--- src/rtl/pitch_gen.sv ---
// Pitch generator: latches the pitch type, sweeps a one-hot ball from MSB to LSB, and resolves the swing as HIT or STRIKE.
// Latency: the ball appears on the edge after the accepted pitch; done rises on the edge that resolves the pitch.
// Backpressure: none; pitch and hit are single-cycle pulses, ignored outside the states that use them.
module pitch_gen #(
    parameter int N_LED      = 8,
    parameter int FAST_TICKS = 3,
    parameter int SLOW_TICKS = 6,
    parameter int HIT_WINDOW = 2
) (
    input  logic             clk,
    input  logic             rst,
    input  logic [1:0]       mode,
    input  logic             pitch,
    input  logic             hit,
    output logic [N_LED-1:0] led,
    output logic             busy,
    output logic             done,
    output logic [1:0]       result
);

    localparam int MAX_TICKS = (FAST_TICKS > SLOW_TICKS) ? FAST_TICKS : SLOW_TICKS;
    localparam int TW        = $clog2(MAX_TICKS);
    localparam int PW        = $clog2(N_LED);

    localparam logic [TW-1:0] FAST_LAST = TW'(FAST_TICKS - 1);
    localparam logic [TW-1:0] SLOW_LAST = TW'(SLOW_TICKS - 1);
    localparam logic [PW-1:0] HALF_P    = PW'(N_LED / 2);
    localparam logic [PW-1:0] LAST_P    = PW'(N_LED - 1);
    localparam logic [PW-1:0] HIT_START = PW'(N_LED - HIT_WINDOW);

    localparam logic [1:0] M_FAST   = 2'd0;
    localparam logic [1:0] M_CHANGE = 2'd1;
    localparam logic [1:0] M_SLIDER = 2'd2;

    localparam logic [1:0] R_NONE   = 2'd0;
    localparam logic [1:0] R_HIT    = 2'd1;
    localparam logic [1:0] R_STRIKE = 2'd2;

    typedef enum logic [1:0] {
        S_IDLE   = 2'd0,
        S_FLIGHT = 2'd1,
        S_DONE   = 2'd2
    } state_t;

    state_t        r_state, w_state;
    logic [PW-1:0] r_p, w_p;
    logic [TW-1:0] r_timer, w_timer;
    logic [1:0]    r_mode, w_mode;
    logic [1:0]    r_result, w_result;
    logic [TW-1:0] w_last;
    logic [PW-1:0] w_idx;

    // Last timer value of the current step, from the latched pitch type and ball position
    always_comb begin
        w_last = FAST_LAST;
        case (r_mode)
            M_CHANGE: w_last = SLOW_LAST;
            M_SLIDER: w_last = (r_p >= HALF_P) ? SLOW_LAST : FAST_LAST;
            default:  w_last = FAST_LAST;
        endcase
    end

    // Next-state logic: accept pitch, step the ball, resolve swing or final expiry
    always_comb begin
        w_state  = r_state;
        w_p      = r_p;
        w_timer  = r_timer;
        w_mode   = r_mode;
        w_result = r_result;
        case (r_state)
            S_IDLE: begin
                if (pitch) begin
                    w_state  = S_FLIGHT;
                    w_mode   = (mode == 2'd3) ? M_FAST : mode;
                    w_p      = '0;
                    w_timer  = '0;
                    w_result = R_NONE;
                end
            end
            S_FLIGHT: begin
                if (hit) begin
                    // A swing wins over a coinciding final expiry
                    w_result = (r_p >= HIT_START) ? R_HIT : R_STRIKE;
                    w_state  = S_DONE;
                end else if (r_timer == w_last) begin
                    w_timer = '0;
                    if (r_p == LAST_P) begin
                        w_result = R_STRIKE;
                        w_state  = S_DONE;
                    end else begin
                        w_p = r_p + PW'(1);
                    end
                end else begin
                    w_timer = r_timer + TW'(1);
                end
            end
            S_DONE: begin
                w_state = S_IDLE;
            end
            default: begin
                w_state = S_IDLE;
            end
        endcase
    end

    // State registers with synchronous reset
    always_ff @(posedge clk) begin
        if (rst) begin
            r_state  <= S_IDLE;
            r_p      <= '0;
            r_timer  <= '0;
            r_mode   <= M_FAST;
            r_result <= R_NONE;
        end else begin
            r_state  <= w_state;
            r_p      <= w_p;
            r_timer  <= w_timer;
            r_mode   <= w_mode;
            r_result <= w_result;
        end
    end

    // Ball display: position p maps to led[N_LED-1-p]; held through the DONE cycle
    always_comb begin
        w_idx = LAST_P - r_p;
        led   = '0;
        if (r_state != S_IDLE) begin
            led[w_idx] = 1'b1;
        end
    end

    assign busy   = (r_state == S_FLIGHT);
    assign done   = (r_state == S_DONE);
    assign result = r_result;

endmodule

--- config.mk ---
export PLATFORM = ihp-sg13g2
export DESIGN_NAME = pitch_gen
export DESIGN_NICKNAME = d
export VERILOG_FILES = /design/src/rtl/pitch_gen.sv
export SDC_FILE = /design/constraint.sdc
export NUM_CORES = 1
export LEC_CHECK = 0
export ABC_CLOCK_PERIOD_IN_PS = 1500
export BUFFER_PORTS_ARGS = -buffer_cell sg13g2_buf_2
export CAP_MARGIN = 15
export CORE_MARGIN = 20
export CORE_UTILIZATION = 24
export CTS_CLUSTER_DIAMETER = 120
export DETAILED_ROUTE_END_ITERATION = 8
export PLACE_DENSITY = 0.45
export REMOVE_ABC_BUFFERS = 1
export SLEW_MARGIN = 20
export SYNTH_ARGS = -nofsm -noshare
export SYNTH_HDL_FRONTEND = slang
export SYNTH_SLANG_ARGS = --single-unit
export TNS_END_PERCENT = 1
--- constraint.sdc ---
create_clock -name clk -period 1.5 [get_ports clk]
set_clock_uncertainty 0.15 [all_clocks]
set_input_delay 0.225 -clock clk [delete_from_list [all_inputs] [get_ports clk]]
set_output_delay 0.225 -clock clk [all_outputs]
set_load 0.01 [all_outputs]
==> results.tsv, run 1 <==
stage	metric	value	unit
pwr	vdd_drop_max	0.00259	V
clock_tree	cts_setup_buffers	0	
finish	multi_input_area	651	sq um
sta	grt_setup_unrepaired	false	
sta	relSlewSlack	89.0	%
finish	antenna_cells	0	
critical_path	rr_endpoint	r_p[1]	
sta	hold-worst-slack	0.0455	ns
sta	setup_viol	0	
critical_path	cp_slowest_cell	dfrbpq_1	
yosys	ys.flop_type	dfrbpq_1	
sta	drv_fanout	0	
drt	metal3_length	1230	microns
sta	report.final.slew_viol_count	0	
drt	routed_wl	2680	microns
die	fp.coreArea	5030	sq um
global_route	grt_pass1_vias	662	
die	ios	18	
sta	setup_tns	0	ns
finish	mostFrequentLayoutCell	buf_2	
finish	syn2layout_area_growth	20.3	%
pwr	power.leakage	219	nW
clock_tree	cts_max_path_buffers	2	
worst_hold_path	holdPathStages	2	
yosys	synth.largest_area_cell	dfrbpq_1	
die	rows	18	
clock_tree	numCtsBuffers	3	
clock_tree	post_cts_resized	0	
drt	drc	0	
yosys	syn_avg_cell_area	15.0	sq um
global_route	grtUsageTotal	2.87	%
yosys	syn-instance-count	88	
yosys	synthTopCellsByArea	dfrbpq_1, nor3_1, a21oi_1	
finish	nets	128	
global_route	overflow	0	
worst_hold_path	min_to	r_timer[0]	
critical_path	critPathLaunchType	register	
worst_hold_path	hp-start	rst	
pwr	clkPwrFrac	22.3	%
critical_path	rr_worst_depth	5	
drt	wl_metal2	1450	microns
drt	wl_per_cell	22.4	microns
critical_path	r2r-start	r_state[1]	
sta	fin_crit	1.27	ns
placed_design	numPortBuffers	17	
pwr	cellPowerDensity	414	nW/um^2
clock_tree	cts.clk_slew.worst_paths	0.05	ns
critical_path	max_stage_delay	0.24	ns
die	die_area	13000	sq um
finish	layout_common_cells	buf_2, nor3_1, dfrbpq_1, tiehi	
finish	drive_above_1_share	19.2	%
die	die_w	114	microns
yosys	yosysTopAreaCellShare	44.4	%
drt	ant_nets	0	
drt	wl_metal4	2	microns
critical_path	worstSetupPathType	reg2out	
critical_path	worstSetupPathDepth	4	
finish	regArea	588	sq um
sta	hold_violations	0	
clock_tree	htree_num_levels	1	
outcome	status	finished, final reports clean	
clock_tree	cts-root-buf	buf_4	
clock_tree	clkLatencyLatePin	0.17	ns
drt	drt_first_pass_iters	3	
yosys	synth_seq_cells	12	
drt	vias_per_cell	5.69	
yosys	yosysSeqAreaShare	44.4	%
global_route	antenna_found_initial	0	
yosys	synth_area	1320	sq um
sta	finalCritPeriodShare	84.7	%
clock_tree	cts_hold_buffers	0	
clock_tree	cts.sinks	12	
critical_path	path_buf_inv	2	
critical_path	worstPathRequired	1.12	ns
pwr	finalPower	0.000659	W
drt	vias	683	
yosys	ys_types	25	
run	drv_cap	0	
global_route	grt_max_degree	9	
critical_path	path_max_fanout	6	
yosys	ys_warn_count	1	
die	die_h	114	microns
global_route	grt_pass1_wl	4030	microns
placed_design	gp_congestion	0.482	
pwr	pwr-share-seq	68.5	%
pwr	combPwrFrac	9.1	%
critical_path	rrSetupSlack	0.26	ns
pwr	swShare	17.7	%
sta	max_freq	0.787	GHz
clock_tree	cts_tree	done	
die	start_util	26.3	%
critical_path	cp_cell_sequence	buf_1 > o21ai_1 > nor3_1 > buf_2	
pwr	switchingPower	0.000117	W
finish	fillers	350	
critical_path	end_kind	output port	
worst_hold_path	hold_path_class	in2reg	
sta	max_slew.worst_pin.slew	0.275	ns
die	taps	0	
critical_path	cp_top_family	buffers and inverters	
drt	initialDrtViolationCount	34	
placed_design	place_hpwl	2160	microns
pwr	internal-power	0.000542	W
critical_path	critPathArrivalTime	0.90	ns
routing by layer:
| layer | track usage [%] | part of all wire (%) | up-vias |
|---|---|---|---|
| Metal1 | - | - | 373 |
| Metal2 | 7.21 | 54 | 308 |
| Metal4 | 0 | 0.075 | 0 |
| Metal3 | 4.60 | 46 | 2 |
| Metal5 | 0 | 0 | - |
stage by stage:
| stage | setup slack (ns) | utilization, % | std cells | area, sq um |
|---|---|---|---|---|
| after floorplan | 0.410 | - | 96 | 1360 |
| after global placement | 0.273 | 30.8 | 117 | 1550 |
| after detailed placement | 0.261 | 30.8 | 117 | 1550 |
| after CTS | 0.210 | 31.6 | 120 | 1590 |
| after global routing | 0.116 | 31.6 | 120 | 1590 |
| final | 0.230 | 31.6 | 120 | 1590 |
registers in the layout, summed over array words and instances (netlist names):
signal,cells
r_mode,2
r_p,3
result,2
r_state,2
r_timer,3
kinds of logic (layout without fill, tap and decap cells):
group / after synthesis / in the layout / share of synthesized area [%]
other cells: 1 / 12 / 0.549
simple gates: 48 / 48 / 34.4
mux: 1 / 1 / 1.37
flops: 12 / 12 / 44.4
compound gates: 13 / 13 / 10.2
xor+xnor: 3 / 3 / 3.29
buf+inv: 10 / 31 / 5.76
cell type report:
type | count | share of cell area (%)
inverter | 7 | 2.39
timing repair buffer | 21 | 11.5
multi-input combinational | 65 | 40.9
clock buffer | 3 | 2.74
tie | 12 | 5.47
sequential | 12 | 36.9
synth_stat cells (all sizes together), types with 2 or more instances:
master / n
a21oi: 8
a221oi: 2
and4: 2
buf: 3
dfrbpq: 12
inv: 7
nand2: 5
nand2b: 5
nand3: 3
nand3b: 3
nand4: 2
nor2: 6
nor2b: 5
nor3: 12
nor4: 3
o21ai: 3
xnor2: 2
power groups by stage:
stage	combinational [W]	sequential (W)	clock, W
5_1_grt	0.0000664	0.000452	0.000165
2_1_floorplan	0.0000380	0.000457	0
3_3_place_gp	0.0000598	0.000458	0
4_1_cts	0.0000599	0.000452	0.000152
3_5_place_dp	0.0000597	0.000458	0
6_report	0.0000600	0.000452	0.000147
how the worst max path moves through the flow:
stage	slack [ns]	from	end
2_1_floorplan	0.41	r_p[2]	r_p[1]
3_3_place_gp	0.27	r_state[0]	r_p[1]
3_5_place_dp	0.26	r_state[1]	r_p[1]
4_1_cts	0.21	r_p[0]	led[6]
5_1_grt	0.12	r_p[0]	led[6]
6_report	0.23	r_p[0]	led[6]
Note: power is estimated with default switching activity, not from simulation.
==> run 2, diff against run 1 <==
--- a/config.mk
+++ b/config.mk
@@ -5,14 +5,15 @@
 export SDC_FILE = /design/constraint.sdc
 export NUM_CORES = 1
 export LEC_CHECK = 0
-export ABC_CLOCK_PERIOD_IN_PS = 1500
+export ABC_AREA = 1
+export ABC_CLOCK_PERIOD_IN_PS = 1000
 export BUFFER_PORTS_ARGS = -buffer_cell sg13g2_buf_2
 export CAP_MARGIN = 15
 export CORE_MARGIN = 20
 export CORE_UTILIZATION = 24
 export CTS_CLUSTER_DIAMETER = 120
 export DETAILED_ROUTE_END_ITERATION = 8
-export PLACE_DENSITY = 0.45
+export PLACE_DENSITY = 0.47
 export REMOVE_ABC_BUFFERS = 1
 export SLEW_MARGIN = 20
 export SYNTH_ARGS = -nofsm -noshare
==> constraint.sdc (replaced) <==
create_clock -name clk -period 1 [get_ports clk]
set_clock_uncertainty 0.15 [all_clocks]
set_input_delay 0.15 -clock clk [delete_from_list [all_inputs] [get_ports clk]]
set_output_delay 0.15 -clock clk [all_outputs]
set_load 0.01 [all_outputs]
==> results.tsv, run 2 <==
stage	metric	value	unit	change
outcome	status	finished, violations left		
outcome	violations	hold timing, setup timing		
placed_design	dp_cells	152		+30%
yosys	yosysTopAreaCellShare	44.7	%	+0.25 points
critical_path	worstPathRequired	0.91	ns	-0.21 ns
sta	max_freq	0.924	GHz	
global_route	grt_max_degree	9		unchanged
placed_design	place_hpwl	2350	microns	+8.9%
die	fp.coreArea	5000	sq um	-0.65%
drt	metal3_length	1340	microns	+8.7%
drt	drt_first_pass_iters	3		unchanged
drt	wl_metal4	16	microns	+700%
clock_tree	htree_num_levels	1		unchanged
clock_tree	cts.clk_slew.worst_paths	0.05	ns	about the same
sta	setup_viol	18		+18
die	start_util	26.3	%	+0.027 points
critical_path	critPathLaunchType	register		
finish	layout_common_cells	buf_2, buf_1, nand2_1, tiehi		
drt	initialDrtViolationCount	22		-35%
critical_path	cp_slowest_cell	dfrbpq_2		
die	ios	18		unchanged
finish	syn2layout_area_growth	54.5	%	
die	die_area	13000	sq um	-0.35%
global_route	grt_pass1_wl	4830	microns	+20%
clock_tree	cts_max_path_buffers	2		unchanged
finish	utilization	40.7	%	+9.0 points
die	die_h	114	microns	-0.18%
critical_path	cp_top_family	buffers and inverters		
drt	vias_per_cell	4.76		-16%
yosys	synth_most_common_cell	nand2_1		
clock_tree	cts-root-buf	buf_4		
sta	hold-worst-slack	-0.00473	ns	-0.0502 ns
die	die_w	114	microns	-0.18%
global_route	antenna_found_initial	0		unchanged
sta	fin_ws	-0.0817	ns	-0.312 ns
sta	setup_tns	-0.902	ns	-0.902 ns
sta	finalCritPeriodShare	108	%	
global_route	overflow	0		unchanged
critical_path	critPathArrivalTime	0.99	ns	+0.09 ns
drt	drc	0		unchanged
placed_design	numPortBuffers	17		unchanged
sta	max_slew.worst_pin.slew	0.154	ns	-0.121 ns
finish	drive_above_1_share	42.1	%	+23 points
pwr	vdd_drop_max	0.0128	V	+390%
clock_tree	clkLatencyLatePin	0.17	ns	about the same
drt	routed_wl	3000	microns	+12%
yosys	ys_types	19		-24%
clock_tree	cts.sinks	12		unchanged
placed_design	gp_congestion	0.480		-0.41%
clock_tree	cts_hold_buffers	0		unchanged
run	drv_cap	0		unchanged
drt	wl_metal2	1650	microns	+14%
critical_path	path_max_fanout	4		-2
yosys	yosysSeqAreaShare	44.7	%	+0.25 points
critical_path	setup.worst_path.start	r_state[0]		
sta	grt_setup_unrepaired	true		
yosys	ys_warn_count	1		unchanged
drt	ant_nets	0		unchanged
pwr	power.leakage	191	nW	-13%
worst_hold_path	hp-start	rst		
pwr	cellPowerDensity	581	nW/um^2	+40%
finish	instances_no_fill	159		+33%
finish	mostFrequentLayoutCell	buf_2		
die	taps	0		unchanged
yosys	synth.largest_area_cell	dfrbpq_1		
critical_path	path_buf_inv	4		+2
global_route	grt_pass1_vias	800		+21%
placed_design	dp_slack	-0.120	ns	-0.381 ns
yosys	synth_area	1320	sq um	-0.55%
drt	vias	757		+11%
finish	antenna_cells	0		unchanged
critical_path	worstSetupPathType	reg2reg		
finish	top_regs	r_p (3), r_timer (3)		
yosys	synthTopCellsByArea	dfrbpq_1, nand2_1, a21oi_1		
sta	report.final.slew_viol_count	0		unchanged
critical_path	end_kind	register		
critical_path	cp_cell_sequence	inv_4 > nor2_2 > inv_4 > o21ai_1 > buf_2 > buf_2 > a21o_1 > nor3_2		
yosys	syn-instance-count	99		+13%
sta	fin_crit	1.08	ns	
worst_hold_path	hold_path_class	in2reg		
finish	fillers	339		-3.1%
die	rows	18		unchanged
finish	nets	167		+30%
drt	wl_per_cell	18.9	microns	-16%
yosys	synth_seq_cells	12		unchanged
sta	relSlewSlack	93.8	%	+4.8 points
global_route	grtUsageTotal	3.42	%	+0.55 points
clock_tree	cts_tree	done		
yosys	syn_avg_cell_area	13.3	sq um	-12%
sta	hold_violations	1		+1
clock_tree	numCtsBuffers	3		unchanged
yosys	ys.flop_type	dfrbpq_1		
sta	drv_fanout	0		unchanged
yosys	netlist_top_cells_count	nand2_1, inv_1, dfrbpq_1		
critical_path	max_stage_delay	0.21	ns	-0.03 ns
critical_path	r2r-start	r_state[0]		
## run 2: routing by layer
metal / vias up / share of wire [%] / GRT usage [%]
Metal1: 446 / - / -
Metal2: 305 / 55 / 8.55
Metal3: 6 / 45 / 5.51
Metal4: 0 / 0.53 / 0
Metal5: - / 0 / 0
## run 2: area by class of cell
| type | count | area [sq um] | share of cell area [%] |
|---|---|---|---|
| Clock buffer | 3 | 43.5 | 2.14 |
| Inverter | 17 | 122 | 5.98 |
| Multi-Input combinational cell | 69 | 740 | 36.4 |
| Sequential cell | 12 | 601 | 29.6 |
| Tie cell | 12 | 87.1 | 4.29 |
| Timing Repair Buffer | 46 | 439 | 21.6 |
## run 2: metrics by stage
step / area (sq um) / total power [W]
2_1_floorplan: 1400 / 0.000828
3_3_place_gp: 1740 / 0.000920
3_5_place_dp: 1740 / 0.000922
4_1_cts: 2030 / 0.00119
5_1_grt: 2030 / 0.00124
6_report: 2030 / 0.00118
## run 2: worst register-to-register path: stages, from the launching register on
cell and delay [ns]:
dfrbpq_2 0.21, inv_4 0.03, nor2_2 0.08, inv_4 0.04, o21ai_1 0.08, buf_2 0.11, buf_2 0.09, a21o_1 0.14
nor3_2 0.05
## run 2: worst paths after layout
path | slack (ns) | endpoint | cells after the start
hold / removal | -0.005 | result[0] | 2
setup reg to reg | -0.08 | r_timer[1] | 8
setup / recovery | -0.08 | r_timer[1] | 8
hold reg to reg | 0.15 | result[0] | 2
## run 2: cells by family (layout without fill, tap and decap cells)
logic type	after synthesis	after routing	synth area share (%)
XOR/XNOR	2	2	2.21
flip-flops	12	12	44.7
AND/OR/NAND/NOR	53	53	34.6
AO/OA/AOI/OAI	14	14	9.93
buffers and inverters	17	66	8.00
other	1	12	0.552
## run 2: power by group
group | switching [W] | internal (W)
Combinational | 0.000142 | 0.000113
Clock | 0.000103 | 0.000111
Sequential | 0.0000160 | 0.000696
Total | 0.000261 | 0.000920
## run 2: what timing repair did
| item | CTS | global route |
|---|---|---|
| pin swaps | 11 | 3 |
| hold endpoints to repair | 0 | 0 |
| gates resized for setup | 39 | 3 |
| endpoints found under the setup margin | 19 | 21 |
| setup buffers | 4 | 0 |
==> run 3, diff against run 2 <==
--- a/config.mk
+++ b/config.mk
@@ -11,9 +11,9 @@
 export CAP_MARGIN = 15
 export CORE_MARGIN = 20
 export CORE_UTILIZATION = 24
-export CTS_CLUSTER_DIAMETER = 120
 export DETAILED_ROUTE_END_ITERATION = 8
 export PLACE_DENSITY = 0.47
+export RECOVER_POWER = 100
 export REMOVE_ABC_BUFFERS = 1
 export SLEW_MARGIN = 20
 export SYNTH_ARGS = -nofsm -noshare
==> results.tsv, run 3 (synthesis gave the netlist of run 2 again) <==
stage	metric	value	unit	change
die	die_area	13000	sq um	unchanged
global_route	grt_pass1_wl	4830	microns	unchanged
sta	finalCritPeriodShare	108	%	about the same
clock_tree	cts_hold_buffers	0		unchanged
sta	fin_crit	1.08	ns	+0.000328 ns
placed_design	place_hpwl	2350	microns	unchanged
global_route	antenna_found_initial	0		unchanged
run	drv_cap	0		unchanged
sta	drv_fanout	0		unchanged
pwr	vdd_drop_max	0.0128	V	+0.27%
die	taps	0		unchanged
die	fp.coreArea	5000	sq um	unchanged
placed_design	gp_congestion	0.480		unchanged
sta	max_freq	0.924	GHz	about the same
finish	layout_common_cells	buf_2, buf_1, nand2_1, tiehi		
finish	fillers	339		unchanged
global_route	grt_pass1_vias	800		unchanged
die	die_h	114	microns	unchanged
placed_design	numPortBuffers	17		unchanged
pwr	switchingPower	0.000261	W	+0.18%
finish	antenna_cells	0		unchanged
finish	mostFrequentLayoutCell	buf_2		
sta	fin_ws	-0.0820	ns	-0.000328 ns
global_route	grt_max_degree	9		unchanged
drt	routed_wl	3000	microns	about the same
critical_path	path_buf_inv	4		unchanged
finish	nets	167		unchanged
placed_design	dp_slack	-0.120	ns	unchanged
die	rows	18		unchanged
pwr	combPwrFrac	21.5	%	about the same
clock_tree	cts.clk_slew.worst_paths	0.05	ns	about the same
outcome	status	finished, violations left		
die	die_w	114	microns	unchanged
sta	setup_viol	18		unchanged
drt	wl_per_cell	18.9	microns	about the same
clock_tree	cts_tree	done		
drt	drc	0		unchanged
critical_path	critPathArrivalTime	0.99	ns	about the same
critical_path	worstPathRequired	0.91	ns	about the same
clock_tree	cts-root-buf	buf_4		
critical_path	cp_top_family	buffers and inverters		
finish	top_regs	r_p (3), r_timer (3)		
pwr	swShare	22.1	%	+0.045 points
pwr	clkPwrFrac	18.2	%	about the same
sta	grt_setup_unrepaired	true		
critical_path	worstSetupPathType	reg2reg		
drt	drt_first_pass_iters	3		unchanged
clock_tree	htree_num_levels	1		unchanged
clock_tree	numCtsBuffers	3		unchanged
sta	setup_tns	-0.908	ns	-0.00624 ns
drt	ant_nets	0		unchanged
critical_path	end_kind	register		
sta	hold-worst-slack	-0.00489	ns	-0.000167 ns
drt	initialDrtViolationCount	22		unchanged
clock_tree	clkLatencyLatePin	0.17	ns	about the same
clock_tree	cts_max_path_buffers	2		unchanged
drt	vias	756		-0.13%
finish	syn2layout_area_growth	54.2	%	
sta	report.final.slew_viol_count	0		unchanged
critical_path	path_max_fanout	4		unchanged
critical_path	critPathLaunchType	register		
die	ios	18		unchanged
clock_tree	cts.sinks	12		unchanged
critical_path	max_stage_delay	0.21	ns	about the same
pwr	internal-power	0.000919	W	about the same
die	start_util	26.3	%	unchanged
pwr	cellPowerDensity	582	nW/um^2	+0.15%
sta	max_slew.worst_pin.slew	0.154	ns	unchanged
pwr	pwr-share-seq	60.3	%	about the same
sta	hold_violations	1		unchanged
critical_path	cp_cell_sequence	inv_4 > nor2_2 > inv_4 > o21ai_1 > buf_2 > buf_2 > a21o_1 > nor3_2		
outcome	violations	hold timing, setup timing		
global_route	overflow	0		unchanged
sta	relSlewSlack	93.8	%	unchanged
finish	drive_above_1_share	40.9	%	-1.3 points
worst_hold_path	hold_path_class	in2reg		
critical_path	cp_slowest_cell	dfrbpq_2		
global_route	grtUsageTotal	3.42	%	unchanged
pwr	power.leakage	191	nW	+0.12%
drt	vias_per_cell	4.75		-0.13%
-- run 3: cell types whose count changed in the layout (fill, tap and decap cells not counted) --
cell	change
buf_1	+2
buf_2	-2
-- run 3: per-stage QoR --
step	instances	util [%]	power [W]	instance area [sq um]
floorplan	110	-	0.000828	1400
global placement	152	34.9	0.000920	1740
detailed placement	152	34.9	0.000922	1740
CTS	159	40.6	0.00119	2030
global route	159	40.6	0.00124	2030
finish	159	40.6	0.00118	2030
-- run 3: final timing paths --
check	from	depth (start not counted)	slack, ns	endpoint
hold reg to reg	result[0]	2	0.15	result[0]
hold / removal	rst	2	-0.005	result[0]
setup / recovery	r_state[0]	8	-0.08	r_timer[1]
setup reg to reg	r_state[0]	8	-0.08	r_timer[1]
-- run 3: per-layer routing --
layer	wire length (microns)	track usage, %	share of wire, %
Metal2	1640	8.55	55
Metal3	1340	5.51	45
Metal4	16	0	0.53
Metal5	0	0	0
-- run 3: final cells by class --
cell class,count,area [sq um],area share [%]
Multi-Input combinational cell,69,740,36.5
Sequential cell,12,601,29.6
Timing Repair Buffer,46,435,21.5
Inverter,17,122,5.99
Tie cell,12,87.1,4.29
Clock buffer,3,43.5,2.15
-- run 3: power by group through the flow --
| stage | combinational (W) | sequential, W | clock (W) |
|---|---|---|---|
| after floorplan | 0.000111 | 0.000717 | 0 |
| after global placement | 0.000207 | 0.000713 | 0 |
| after detailed placement | 0.000208 | 0.000714 | 0 |
| after CTS | 0.000252 | 0.000712 | 0.000227 |
| after global routing | 0.000284 | 0.000715 | 0.000243 |
| final | 0.000254 | 0.000712 | 0.000214 |
-- run 3: timing repair --
item                       CTS  global route
setup buffers                4             0
resized for setup           39             3
pin swaps                   11             3
setup endpoints to repair   19            21
